[config.mk]
export PLATFORM = ihp-sg13g2
export DESIGN_NAME = stage_mem_access
export DESIGN_NICKNAME = d
export VERILOG_FILES = /design/src/rtl/stage_mem_access.sv
export SDC_FILE = /design/constraint.sdc
export NUM_CORES = 1
export LEC_CHECK = 0
export BUFFER_PORTS_ARGS = -buffer_cell sg13g2_buf_1
export CORE_MARGIN = 17
export CORE_UTILIZATION = 46
export DETAILED_ROUTE_END_ITERATION = 10
export PLACE_DENSITY = 0.78
export SLEW_MARGIN = 5
export SYNTH_ARGS = -nofsm -noshare
export SYNTH_HDL_FRONTEND = slang
export SYNTH_SLANG_ARGS = --single-unit
[constraint.sdc]
create_clock -name clk -period 1.35 [get_ports clk]
set_input_delay 0.135 -clock clk [delete_from_list [all_inputs] [get_ports clk]]
set_output_delay 0.135 -clock clk [all_outputs]
set_load 0.01 [all_outputs]
[src/rtl/stage_mem_access.sv]
// ---------------------------------------------------------------------------
// stage_mem_access
//   MEM stage of the forwarding pipeline. Takes the EX result, issues
//   loads/stores on a request/ready data-memory port, passes ALU results
//   straight through, and presents a registered WB result + destination
//   register for the forwarding unit. Upstream is held (stall) while a memory
//   access is in flight.
//
// Optional feature macro: MEM_TIMEOUT_EN
//   Defined     : an access that sees no m_ready for TIMEOUT cycles is aborted
//                 (request dropped, err pulses, nothing retires).
//   Not defined : ACCESS waits indefinitely, err is tied 0, no TIMEOUT param.
//
// Ports
//   clk, reset          rising-edge clock, asynchronous active-high reset
//   ex_valid            EX/MEM latch holds a valid op
//   ex_aluOut, ex_B     ALU result / address, store data
//   ex_rd               destination register
//   memRead, memWrite   load / store flags (both set = store)
//   stall               hold upstream, high exactly while in ACCESS
//   m_read, m_write     memory requests (registered, held through ACCESS)
//   m_addr, m_wdata     memory address / write data (registered)
//   m_ready, m_rdata    memory completion strobe and load data
//   wb_valid            one-cycle retire pulse
//   wb_data, wb_rd      retired value / register, held until next retire
//   err                 one-cycle abort pulse (timeout build only)
//
// Handshake: a request is issued when m_read or m_write is high; it stays
// high with m_addr/m_wdata stable until the cycle m_ready is sampled high,
// and the request drops on the edge that samples it. m_ready is ignored
// while no request is outstanding.
// ---------------------------------------------------------------------------
module stage_mem_access #(
   parameter int WORD_SIZE = 16
`ifdef MEM_TIMEOUT_EN
   , parameter int TIMEOUT = 15
`endif
) (
   input  logic                 clk,
   input  logic                 reset,
   input  logic                 ex_valid,
   input  logic [WORD_SIZE-1:0] ex_aluOut,
   input  logic [WORD_SIZE-1:0] ex_B,
   input  logic [1:0]           ex_rd,
   input  logic                 memRead,
   input  logic                 memWrite,
   output logic                 stall,
   output logic                 m_read,
   output logic                 m_write,
   output logic [WORD_SIZE-1:0] m_addr,
   output logic [WORD_SIZE-1:0] m_wdata,
   input  logic                 m_ready,
   input  logic [WORD_SIZE-1:0] m_rdata,
   output logic                 wb_valid,
   output logic [WORD_SIZE-1:0] wb_data,
   output logic [1:0]           wb_rd,
   output logic                 err
);

   typedef enum logic {IDLE = 1'b0, ACCESS = 1'b1} state_t;

   state_t                 state_q;
   logic                   m_read_q;
   logic                   m_write_q;
   logic [WORD_SIZE-1:0]   m_addr_q;
   logic [WORD_SIZE-1:0]   m_wdata_q;
   logic [1:0]             rd_q;
   logic                   wb_valid_q;
   logic [WORD_SIZE-1:0]   wb_data_q;
   logic [1:0]             wb_rd_q;

`ifdef MEM_TIMEOUT_EN
   localparam int CW = $clog2(TIMEOUT + 1);
   localparam logic [CW-1:0] CNT_LAST = CW'(TIMEOUT - 1);
   logic [CW-1:0] cnt_q;
   logic          err_q;
`endif

   always_ff @(posedge clk or posedge reset) begin
      if (reset) begin
         state_q    <= IDLE;
         m_read_q   <= 1'b0;
         m_write_q  <= 1'b0;
         m_addr_q   <= '0;
         m_wdata_q  <= '0;
         rd_q       <= 2'd0;
         wb_valid_q <= 1'b0;
         wb_data_q  <= '0;
         wb_rd_q    <= 2'd0;
`ifdef MEM_TIMEOUT_EN
         cnt_q      <= '0;
         err_q      <= 1'b0;
`endif
      end else begin
         wb_valid_q <= 1'b0;
`ifdef MEM_TIMEOUT_EN
         err_q      <= 1'b0;
`endif
         case (state_q)
            IDLE: begin
               if (ex_valid) begin
                  if (memRead || memWrite) begin
                     m_addr_q  <= ex_aluOut;
                     m_wdata_q <= ex_B;
                     rd_q      <= ex_rd;
                     // Write has priority when both flags are set.
                     m_write_q <= memWrite;
                     m_read_q  <= ~memWrite;
                     state_q   <= ACCESS;
`ifdef MEM_TIMEOUT_EN
                     cnt_q     <= '0;
`endif
                  end else begin
                     wb_valid_q <= 1'b1;
                     wb_data_q  <= ex_aluOut;
                     wb_rd_q    <= ex_rd;
                  end
               end
            end
            ACCESS: begin
               // m_ready takes precedence over the timeout limit.
               if (m_ready) begin
                  m_read_q   <= 1'b0;
                  m_write_q  <= 1'b0;
                  wb_valid_q <= 1'b1;
                  wb_data_q  <= m_read_q ? m_rdata : m_addr_q;
                  wb_rd_q    <= rd_q;
                  state_q    <= IDLE;
               end
`ifdef MEM_TIMEOUT_EN
               // cnt_q counts completed ACCESS cycles; the edge ending the
               // TIMEOUT-th waiting cycle aborts.
               else if (cnt_q == CNT_LAST) begin
                  m_read_q  <= 1'b0;
                  m_write_q <= 1'b0;
                  err_q     <= 1'b1;
                  state_q   <= IDLE;
               end else begin
                  cnt_q <= cnt_q + 1'b1;
               end
`endif
            end
            default: state_q <= IDLE;
         endcase
      end
   end

   assign stall    = (state_q == ACCESS);
   assign m_read   = m_read_q;
   assign m_write  = m_write_q;
   assign m_addr   = m_addr_q;
   assign m_wdata  = m_wdata_q;
   assign wb_valid = wb_valid_q;
   assign wb_data  = wb_data_q;
   assign wb_rd    = wb_rd_q;
`ifdef MEM_TIMEOUT_EN
   assign err      = err_q;
`else
   assign err      = 1'b0;
`endif

endmodule
==> summary.md, run 1 <==
| Metric | Value |
|---|---|
| Status | `finished clean` |
| Placed cells | `376` |
| R2R Path Start | `stall$_DFF_PP0_` |
| Measured slew at the worst slew-check pin | `0.235 ns` |
| Hold Path Class | `in -> reg` |
| Clock network fraction of design power | `0.130` |
| FILL cells | `573` |
| HP Start | `ex_B[1]` |
| Max Slew Vio Count | `0` |
| Placer congestion estimate | `0.558` |
| RSZ-0062 raised after global routing | `no` |
| First-pass GRT wire length | `16600 um` |
| Distinct cells, synth | `24` |
| Most frequent cells in the layout | `buf_1, dfrbpq_1, mux2_1, nand2_1, a221oi_1` |
| Clock tree buffer depth | `2` |
| Max-slew headroom | `0.906` |
| Critical path launch point type | `flip-flop` |
| Syn nets | `306` |
| Drt initial violations | `70` |
| WL/cell | `28.2 um` |
| Post-CTS sizing | `0` |
| Tmin final | `1.24 ns` |
| Comb pwr share | `0.216` |
| Fmax | `810 MHz` |
| Sequential cell area | `2740 sq um` |
| DRC Markers | `0` |
| CTS root buffer | `buf_4` |
| Nets@finish | `443` |
| Max FO, Critical Path | `8` |
| Crit path DAT | `1.35 ns` |
| CP Launch Point | `stall$_DFF_PP0_` |
| Setup TNS | `0 ns` |
| TritonCTS clock tree | `built` |
| Worst-skew pair later-pin latency | `0.23 ns` |
| Syn Area/Cell | `19.9 sq um` |
| Leakage | `317 nW` |
| Row count | `27` |
| Switch Pwr | `0.000986 W` |
| Seq pwr share | `0.654` |
| Total CTS buffers | `9` |
| Ratio of cells with drive above 1 in the final layout | `0.0545` |
| Critical Path End Type | `flip-flop` |
| Worst Skew | `0.00781 ns` |
| Initial antenna violation count | `0` |
| Grt ovf | `0` |
| CTS Sinks | `56` |
| Port Buffers | `109` |
| Clk slew on worst S/H paths | `0.05 ns` |
| Die footprint | `19100 sq um` |
| Hold Path Stages | `2` |
| Vias in the first global route | `2408` |
| Core Box Area | `10600 sq um` |
| Initial Utilization | `0.471` |
| Die H | `138 um` |
| Most common cell after layout, fill and taps aside | `buf_1` |
| Via/cell ratio | `5.82` |
| H-tree Lvls | `3` |
| Final Hold Fails | `0` |
| I/O pin count | `111` |
| Pre-antenna DRT Iters | `4` |
| Tcrit/Tclk final | `0.915` |
| Critical path type | `reg -> reg` |
| Final HPWL DP | `8770 um` |
| Max cap viols | `0` |
| # diodes | `0` |
| Pins over their fanout limit | `0` |
| Ys Warns | `1` |
| Die X | `138 um` |
| CP required | `1.47 ns` |
| Pwr/cell area | `751 nW/um^2` |
| N_taps | `0` |
| Post-synthesis sequential area ratio | `0.550` |
| Worst Reg-to-Reg Cells | `6` |
| Area of the multi-input gates | `1900 sq um` |
| Worst vdd ir | `0.00554 V` |
| Total number of vias | `2240` |
| Sw frac | `0.219` |
| Total Wirelength | `10800 um` |
| Hold buffer count at cts | `0` |
| Yosys reg bits | `56` |
| Internal Power | `0.00351 W` |
| Fin cells | `385` |
| Largest net degree at the start of global routing | `9` |
| Endpoints failing setup | `0` |
| Synth-to-Final Area Change | `20.1%` |
| Setup bufs post-CTS | `0` |
| Post-Syn Area | `4980 sq um` |
| Antenna viol nets, final | `0` |
| Overall Global Routing Usage | `0.0780` |
| Cells after Synth | `250` |
-- path summary, 6_finish.rpt --
| kind | slack (ns) | to |
|---|---|---|
| max | 0.11 | wb_data[3]$_DFFE_PP0P_ |
| min | 0.08 | m_wdata[1]$_DFFE_PP0P_ |
| max reg2reg | 0.11 | wb_data[3]$_DFFE_PP0P_ |
| min reg2reg | 0.32 | wb_rd[0]$_DFFE_PP0P_ |
| max in group asynchronous | 0.72 | m_addr[7]$_DFFE_PP0P_ |
| min in group asynchronous | 0.25 | m_wdata[4]$_DFFE_PP0P_ |
-- worst max-delay path: stages (launching register included) --
cell	delay [ns]
dfrbpq_1	0.22
buf_1	0.14
nor2b_1	0.14
buf_2	0.15
buf_1	0.19
a221oi_1	0.13
or3_1	0.15
-- cells in the mapped netlist, drive strengths merged --
library cell	instances	area (sq um)
nor3	3	27.2
buf	22	240
a22oi	1	10.8
nor4	1	10.9
nand2	19	138
and3	16	203
or2	1	9.07
inv	17	92.5
nand3b	2	25.4
a21oi	16	145
nor2	4	36.3
or3	16	203
o21ai	4	36.3
dfrbpq	56	2740
nand2b	18	169
a221oi	18	261
nor2b	1	9.07
tielo	1	7.26
mux2	34	617
-- cells by family after synthesis --
group | synth area share
AOI/OAI and AO/OA | 0.0910
buffers and inverters | 0.0666
DFF | 0.550
muxes | 0.124
other | 0.00146
and+or+nand+nor | 0.167
-- power by group through the flow --
stage          Sequential, W  Combinational [W]  Clock [W]
2_1_floorplan        0.00304           0.000501          0
3_3_place_gp         0.00297           0.000963          0
3_5_place_dp         0.00297           0.000987          0
4_1_cts              0.00295           0.000991   0.000593
5_1_grt              0.00298            0.00108   0.000649
6_report             0.00294           0.000972   0.000586
-- registers in the layout, summed over array words and instances, names as in the netlist --
signal,flops
m_addr,16
m_read,1
m_wdata,16
m_write,1
rd_q,2
stall,1
wb_data,16
wb_rd,2
wb_valid,1
-- routing by layer --
| metal | vias up | wire [um] | track usage |
|---|---|---|---|
| Metal2 | 1023 | 5730 | 0.189 |
| Metal3 | 26 | 4960 | 0.128 |
| Metal5 | - | 0 | 0 |
| Metal4 | 0 | 147 | 0.00195 |
| Metal1 | 1191 | - | - |
-- final cells by class --
cell class / instances / area share
tie: 1 / 0.00121
clock buffer: 9 / 0.0218
timing repair buffer: 148 / 0.186
inverter: 17 / 0.0155
sequential: 56 / 0.458
multi-input combinational: 154 / 0.318
-- metrics by stage --
stage                      util  total power (W)  cell area [sq um]  setup slack, ns  hold WS, ns
after floorplan               -          0.00354               4980           0.0257        0.238
after global routing      0.566          0.00471               5990           0.0456       0.0528
final                     0.566          0.00450               5990            0.115       0.0843
after global placement    0.553          0.00393               5860            0.211        0.295
after detailed placement  0.553          0.00396               5860            0.156        0.308
after CTS                 0.566          0.00453               5990            0.133       0.0732
Power figures use the tool's default switching activity.
==> inputs of run 2 (changes only) <==
PLACE_DENSITY = 0.75   (was 0.78)
==> run 2 against run 1 <==
  * Register-to-register slack gained 0.05 ns
  * Largest power group unchanged
  * Combinational power is essentially flat
  * Setup slack gained 0.050 ns
  * Via count shrank 0.58%
  * Final area grew 0.39%
  * Global-route usage grew 0.18 points
  * Die area is the same
  * Sequential power is essentially flat
  * Fmax grew 4.2%
  * Sequential cell count is the same
==> summary.md, run 2 (same netlist as run 1, synthesis figures left out) <==
| Metric | Value |
|---|---|
| Status | `finished clean` |
| Pins over their fanout limit | `0 (unchanged)` |
| Initial Utilization | `0.471 (unchanged)` |
| Grt ovf | `0 (unchanged)` |
| Clk slew on worst S/H paths | `0.05 ns (about the same)` |
| Critical Path End Type | `flip-flop` |
| Metal2 GRT Util | `0.210 (+0.0203)` |
| Final HPWL DP | `8870 um (+1.1%)` |
| CP max-delay cell | `dfrbpq_1` |
| Crit path DAT | `1.31 ns (-0.04 ns)` |
| Hold Path Class | `in -> reg` |
| Ratio of cells with drive above 1 in the final layout | `0.0566 (+0.00201)` |
| Tcrit/Tclk final | `0.878 (-0.0369)` |
| FILL cells | `590 (+3.0%)` |
| Worst Skew | `0.00292 ns (-0.00489 ns)` |
| Measured slew at the worst slew-check pin | `0.236 ns (+0.000610 ns)` |
| Hold Path Stages | `2 (unchanged)` |
| Top Usage Layer GRT | `Metal2` |
| CP Launch Point | `stall$_DFF_PP0_` |
| Worst path most repeated cell | `buf_1` |
| Most frequent cells in the layout | `buf_1, dfrbpq_1, mux2_1, nand2_1, a221oi_1` |
| HP Start | `ex_B[0]` |
| Die X | `138 um (unchanged)` |
| Endpoints failing setup | `0 (unchanged)` |
| Fmax | `844 MHz (+4.2%)` |
| Global Route Metal3 Usage | `0.121 (-0.00730)` |
| CP required | `1.47 ns (about the same)` |
| Critical path launch point type | `flip-flop` |
| CTS root buffer | `buf_4` |
| Setup TNS | `0 ns (unchanged)` |
| Row count | `27 (unchanged)` |
| Initial antenna violation count | `0 (unchanged)` |
| Overall Global Routing Usage | `0.0799 (+0.00184)` |
| Via/cell ratio | `5.72 (-1.6%)` |
| Placed cells | `380 (+1.1%)` |
| Metal4 Use GR | `0 (-0.00195)` |
| Port Buffers | `109 (unchanged)` |
| DRC Markers | `0 (unchanged)` |
| Critical path type | `reg -> reg` |
| Total Wirelength | `10800 um (-0.11%)` |
| R2R Path Start | `stall$_DFF_PP0_` |
| Vias in the first global route | `2496 (+3.7%)` |
| CP peak stage delay | `0.24 ns (+0.02 ns)` |
| Largest net degree at the start of global routing | `9 (unchanged)` |
| # diodes | `0 (unchanged)` |
| Hold buffer count at cts | `0 (unchanged)` |
| FF-to-FF setup slack | `0.16 ns (+0.05 ns)` |
| TritonCTS clock tree | `built` |
| Most common cell after layout, fill and taps aside | `buf_1` |
| Fin cells | `389 (+1.0%)` |
| Worst vdd ir | `0.00573 V (+3.5%)` |
| Max Slew Vio Count | `0 (unchanged)` |
| Hold endpoint | `m_wdata[0]$_DFFE_PP0P_` |
| Pre-antenna DRT Iters | `4 (unchanged)` |
| Final core utilization | `0.568 (+0.00223)` |
| Die footprint | `19100 sq um (unchanged)` |
| Max-slew headroom | `0.906 (about the same)` |
| Post-CTS sizing | `0 (unchanged)` |
| Antenna viol nets, final | `0 (unchanged)` |
| Clock tree buffer depth | `2 (unchanged)` |
| H-tree Lvls | `3 (unchanged)` |
| Worst-skew pair later-pin latency | `0.24 ns (about the same)` |
| Pwr/cell area | `751 nW/um^2 (about the same)` |
| WL/cell | `27.8 um (-1.1%)` |
| I/O pin count | `111 (unchanged)` |
| Max cap viols | `0 (unchanged)` |
| N_taps | `0 (unchanged)` |
| Synth-to-Final Area Change | `20.6%` |
| First-pass GRT wire length | `16900 um (+2.0%)` |
| Drt initial violations | `94 (+34%)` |
| RSZ-0062 raised after global routing | `no` |
| Setup bufs post-CTS | `0 (unchanged)` |
| Total CTS buffers | `9 (unchanged)` |
| Die H | `138 um (unchanged)` |
| Max FO, Critical Path | `8 (unchanged)` |
| Final worst setup slack | `0.165 ns (+0.0499 ns)` |
| Worst Reg-to-Reg Cells | `5 (-1)` |
| Tmin final | `1.19 ns (-0.0499 ns)` |
| CTS Sinks | `56 (unchanged)` |
| Leakage | `313 nW (-1.4%)` |
| Core Box Area | `10600 sq um (unchanged)` |
| Total number of vias | `2227 (-0.58%)` |
| Critical Path, Cell by Cell | `buf_1 -> nand2_1 -> buf_1 -> a21oi_1 -> or3_1` |
| Placer congestion estimate | `0.523 (-6.2%)` |
| Reg2reg end | `wb_data[0]$_DFFE_PP0P_` |
| Nets@finish | `447 (+0.90%)` |
| Final Hold Fails | `0 (unchanged)` |
| Pre-CTS setup slack | `0.171 ns (+0.0147 ns)` |
## run 2: cell types whose count changed in the layout (fill, tap and decap cells not counted), sizes merged
| cell | before | now |
|---|---|---|
| buf | 157 | 161 |
## run 2: critical path, delay by kind of cell (launching register included)
kind / cells / cell delay (ns)
and+or+nand+nor: 2 / 0.32
AOI/OAI and AO/OA: 1 / 0.11
DFF: 1 / 0.24
buffers and inverters: 2 / 0.41
## run 2: area by class of cell
| type | instances | area (sq um) | area share |
|---|---|---|---|
| sequential | 56 | 2740 | 0.456 |
| timing repair buffer | 152 | 1140 | 0.189 |
| inverter | 17 | 92.5 | 0.0154 |
| clock buffer | 9 | 131 | 0.0217 |
| multi-input combinational | 154 | 1900 | 0.316 |
| tie | 1 | 7.26 | 0.00121 |
## run 2: worst max path at each step
stage,end
final,wb_data[0]$_DFFE_PP0P_
after floorplan,m_addr[0]$_DFFE_PP0P_
after CTS,wb_data[0]$_DFFE_PP0P_
after detailed placement,wb_data[0]$_DFFE_PP0P_
after global placement,wb_data[7]$_DFFE_PP0P_
after global routing,wb_data[0]$_DFFE_PP0P_
## run 2: stage by stage
| step | hold WS [ns] | total power [W] | instance area [sq um] |
|---|---|---|---|
| 4_1_cts | 0.0676 | 0.00456 | 6010 |
| 3_3_place_gp | 0.291 | 0.00393 | 5880 |
| 2_1_floorplan | 0.238 | 0.00354 | 4980 |
| 6_report | 0.0808 | 0.00452 | 6010 |
| 5_1_grt | 0.0520 | 0.00474 | 6010 |
| 3_5_place_dp | 0.307 | 0.00397 | 5880 |
## run 2: per-layer routing
metal,part of all wire,vias up,wire (um)
Metal4,0.0072,0,78
Metal2,0.56,1001,6070
Metal3,0.43,20,4680
Metal1,-,1206,-
Metal5,0,-,0
## run 2: report_power, final
part | switching [W] | internal [W]
logic | 0.000496 | 0.000479
registers | 0.000165 | 0.00279
clock network | 0.000337 | 0.000246
==> inputs of run 3 (changes only) <==
--- a/config.mk
+++ b/config.mk
@@ -7,2 +7,3 @@
 export LEC_CHECK = 0
+export ABC_AREA = 1
 export BUFFER_PORTS_ARGS = -buffer_cell sg13g2_buf_1
@@ -11,2 +12,3 @@
 export DETAILED_ROUTE_END_ITERATION = 10
+export HOLD_SLACK_MARGIN = 0.08
 export PLACE_DENSITY = 0.75
==> constraint.sdc (replaced) <==
create_clock -name clk -period 1.35 [get_ports clk]
set_input_delay 0.27 -clock clk [delete_from_list [all_inputs] [get_ports clk]]
set_output_delay 0.27 -clock clk [all_outputs]
set_load 0.01 [all_outputs]
==> run 3 against run 2 <==
  * Sequential power down 2%
  * Hold slack better by 0.11 ns
  * Count of clock-buffer cells in the layout unchanged
  * Sequential cell count unchanged
  * Setup slack better by 0.046 ns
  * Global-route usage down 0.23 points
  * Utilization up 0.067 points
  * Critical path type unchanged
  * Critical endpoint is now wb_data[9]$_DFFE_PP0P_
==> summary.md, run 3 <==
| Metric | Value |
|---|---|
| Post-synthesis sequential area ratio | `0.535 (-0.0150)` |
| Hold endpoint | `m_wdata[10]$_DFFE_PP0P_` |
| Via/cell ratio | `5.21 (-9.0%)` |
| TritonCTS clock tree | `built` |
| Most numerous cell in the Yosys netlist | `nand2_1` |
| Final HPWL DP | `9030 um (+1.8%)` |
| Top delay family on crit path | `simple AND/OR/NAND/NOR gates` |
| Antenna viol nets, final | `0 (unchanged)` |
| Worst path most repeated cell | `nand2_1` |
| Nets@finish | `541 (+21%)` |
| FF-to-FF setup slack | `0.21 ns (+0.05 ns)` |
| Max cap viols | `0 (unchanged)` |
| First-pass GRT wire length | `17000 um (+0.72%)` |
| Pwr/cell area | `733 nW/um^2 (-2.4%)` |
| CTS Sinks | `56 (unchanged)` |
| Fmax | `878 MHz (+4.0%)` |
| CP peak stage delay | `0.22 ns (-0.02 ns)` |
| CP max-delay cell | `dfrbpq_1` |
| XOR/XNOR Fraction of Synth Area | `0 (unchanged)` |
| Synth-to-Final Area Change | `19.1%` |
| Largest net degree at the start of global routing | `9 (unchanged)` |
| Port Buffers | `109 (unchanged)` |
| Post-Syn Area | `5120 sq um (+2.8%)` |
| Ratio of cells with drive above 1 in the final layout | `0.0725 (+0.0159)` |
| Setup TNS | `0 ns (unchanged)` |
| Row count | `27 (unchanged)` |
| Total CTS buffers | `9 (unchanged)` |
| Yosys reg bits | `56 (unchanged)` |
| Grt ovf | `0 (unchanged)` |
| Core Box Area | `10700 sq um (+1.4%)` |
| Clk slew on worst S/H paths | `0.05 ns (about the same)` |
| Metal3 wire len | `4630 um (-0.98%)` |
| Cell accounting for the most synthesized area | `dfrbpq_1` |
| Vias in the first global route | `2594 (+3.9%)` |
| Multiplexer share of the synthesized area | `0 (-0.124)` |
| Max FO, Critical Path | `8 (unchanged)` |
| Most instantiated cells after synthesis | `nand2_1, dfrbpq_1, inv_1, o21ai_1` |
| Total Wirelength | `10800 um (+0.12%)` |
| Critical path type | `reg -> reg` |
| Worst-skew pair later-pin latency | `0.23 ns (about the same)` |
| HP Start | `ex_B[10]` |
| Syn Area/Cell | `14.6 sq um (-27%)` |
| Setup bufs post-CTS | `0 (unchanged)` |
| Tcrit/Tclk final | `0.844 (-0.0342)` |
| Die H | `140 um (+1.1%)` |
| Die X | `140 um (+1.1%)` |
| Crit path DAT | `1.25 ns (-0.06 ns)` |
| Synth Flop Type | `dfrbpq_1` |
| Worst Skew | `0.00712 ns (+0.00420 ns)` |
| Tmin final | `1.14 ns (-0.0461 ns)` |
| Endpoints failing setup | `0 (unchanged)` |
| Pre-antenna DRT Iters | `4 (unchanged)` |
| Hold_ws | `0.196 ns (+0.115 ns)` |
| Final Hold Fails | `0 (unchanged)` |
| Leakage | `315 nW (+0.54%)` |
| Synth area leaders | `dfrbpq_1, nand2_1, o21ai_1` |
| CTS root buffer | `buf_4` |
| Drt initial violations | `93 (-1.1%)` |
| # diodes | `0 (unchanged)` |
| Worst Reg-to-Reg Cells | `6 (+1)` |
| Hold buffer count at cts | `0 (unchanged)` |
| Ys Warns | `1 (unchanged)` |
| CP Buf/Inv Count | `2 (unchanged)` |
| Hold Path Stages | `3 (+1)` |
| Metal2 wire length | `5900 um (-2.9%)` |
| RSZ-0062 raised after global routing | `no` |
| Status | `finished clean` |
| Post-synth top area share | `0.535 (-0.0150)` |
| DRC Markers | `0 (unchanged)` |
| Measured slew at the worst slew-check pin | `0.225 ns (-0.0111 ns)` |
| Metal4 wire length | `313 um (+300%)` |
| I/O pin count | `111 (unchanged)` |
| Complex-gate fraction of the synthesized area | `0.0691 (-0.0220)` |
| CP required | `1.46 ns (about the same)` |
| Most common cell after layout, fill and taps aside | `buf_1` |
| Critical path launch point type | `flip-flop` |
| Placer congestion estimate | `0.523 (about the same)` |
| Clock tree buffer depth | `2 (unchanged)` |
| Most frequent cells in the layout | `buf_1, nand2_1, dfrbpq_1, o21ai_1, inv_1` |
| Distinct cells, synth | `17 (-29%)` |
| Critical Path End Type | `flip-flop` |
| Die footprint | `19500 sq um (+2.1%)` |
| Worst vdd ir | `0.0257 V (+350%)` |
| FILL cells | `630 (+6.8%)` |
| Critical Path, Cell by Cell | `buf_1 -> nand2_1 -> nand2_2 -> buf_1 -> nand2_1 -> nand2_1` |
| R2R Path Start | `stall$_DFF_PP0_` |
| Post-CTS sizing | `0 (unchanged)` |
| Initial Utilization | `0.478 (+0.00657)` |
| Max Slew Vio Count | `0 (unchanged)` |
| Hold Path Class | `in -> reg` |
| H-tree Lvls | `3 (unchanged)` |
| Pins over their fanout limit | `0 (unchanged)` |
| Cells after Synth | `350 (+40%)` |
| Total number of vias | `2517 (+13%)` |
| Initial antenna violation count | `0 (unchanged)` |
| N_taps | `0 (unchanged)` |
| Reg2reg end | `wb_data[9]$_DFFE_PP0P_` |
| Overall Global Routing Usage | `0.0775 (-0.00235)` |
| WL/cell | `22.5 um (-19%)` |
| Syn nets | `406 (+33%)` |
| Max-slew headroom | `0.910 (+0.00443)` |
| Simple-Gate Fraction of Synth Area | `0.307 (+0.141)` |
| Main combinational cell family by area after synthesis | `simple AND/OR/NAND/NOR gates` |
[run 3: metrics by stage]
| step | utilization | setup slack [ns] | area, sq um | cells | total power (W) |
|---|---|---|---|---|---|
| 4_1_cts | 0.569 | 0.213 | 6100 | 483 | 0.00452 |
| 5_1_grt | 0.569 | 0.0651 | 6100 | 483 | 0.00473 |
| 6_report | 0.569 | 0.211 | 6100 | 483 | 0.00447 |
| 3_5_place_dp | 0.557 | 0.199 | 5970 | 474 | 0.00394 |
| 3_3_place_gp | 0.557 | 0.252 | 5970 | 474 | 0.00390 |
| 2_1_floorplan | - | 0.390 | 5130 | 350 | 0.00352 |
[run 3: logic make-up (layout without fill, tap and decap cells)]
| logic type | after synthesis | in the layout |
|---|---|---|
| other | 1 | 1 |
| AOI/OAI and AO/OA | 39 | 39 |
| buffers and inverters | 59 | 192 |
| and+or+nand+nor | 195 | 195 |
| DFF | 56 | 56 |
[run 3: how the worst max path moves through the flow]
stage / end / start / slack (ns) / cells after the start
after floorplan: m_addr[0]$_DFFE_PP0P_ / reset / 0.39 / 1
after global placement: wb_data[10]$_DFFE_PP0P_ / memWrite / 0.25 / 7
after detailed placement: wb_data[9]$_DFFE_PP0P_ / memWrite / 0.20 / 7
after CTS: wb_data[9]$_DFFE_PP0P_ / stall$_DFF_PP0_ / 0.21 / 6
after global routing: wb_data[10]$_DFFE_PP0P_ / stall$_DFF_PP0_ / 0.07 / 6
final: wb_data[9]$_DFFE_PP0P_ / stall$_DFF_PP0_ / 0.21 / 6
[run 3: routing by layer]
metal / global-route usage / up-vias / part of all wire
Metal1: - / 1378 / -
Metal2: 0.204 / 1097 / 0.54
Metal3: 0.117 / 42 / 0.43
Metal4: 0 / 0 / 0.029
Metal5: 0 / - / 0
[run 3: cell type report]
type | count | area (sq um) | area share
tie | 1 | 7.26 | 0.00119
clock buffer | 9 | 131 | 0.0214
timing repair buffer | 145 | 1080 | 0.177
sequential | 56 | 2740 | 0.450
multi-input combinational | 234 | 1930 | 0.316
inverter | 38 | 214 | 0.0351
[run 3: worst min-delay path, delay by kind of cell]
kind / cells / cell delay [ns]
buffers and inverters: 1 / 0.05
and+or+nand+nor: 1 / 0.04
AOI/OAI and AO/OA: 1 / 0.04
[run 3: report_power, final]
part | internal (W) | switching, W
sequential | 0.00277 | 0.000147
combinational | 0.000404 | 0.000573
clock | 0.000246 | 0.000336
total | 0.00342 | 0.00106
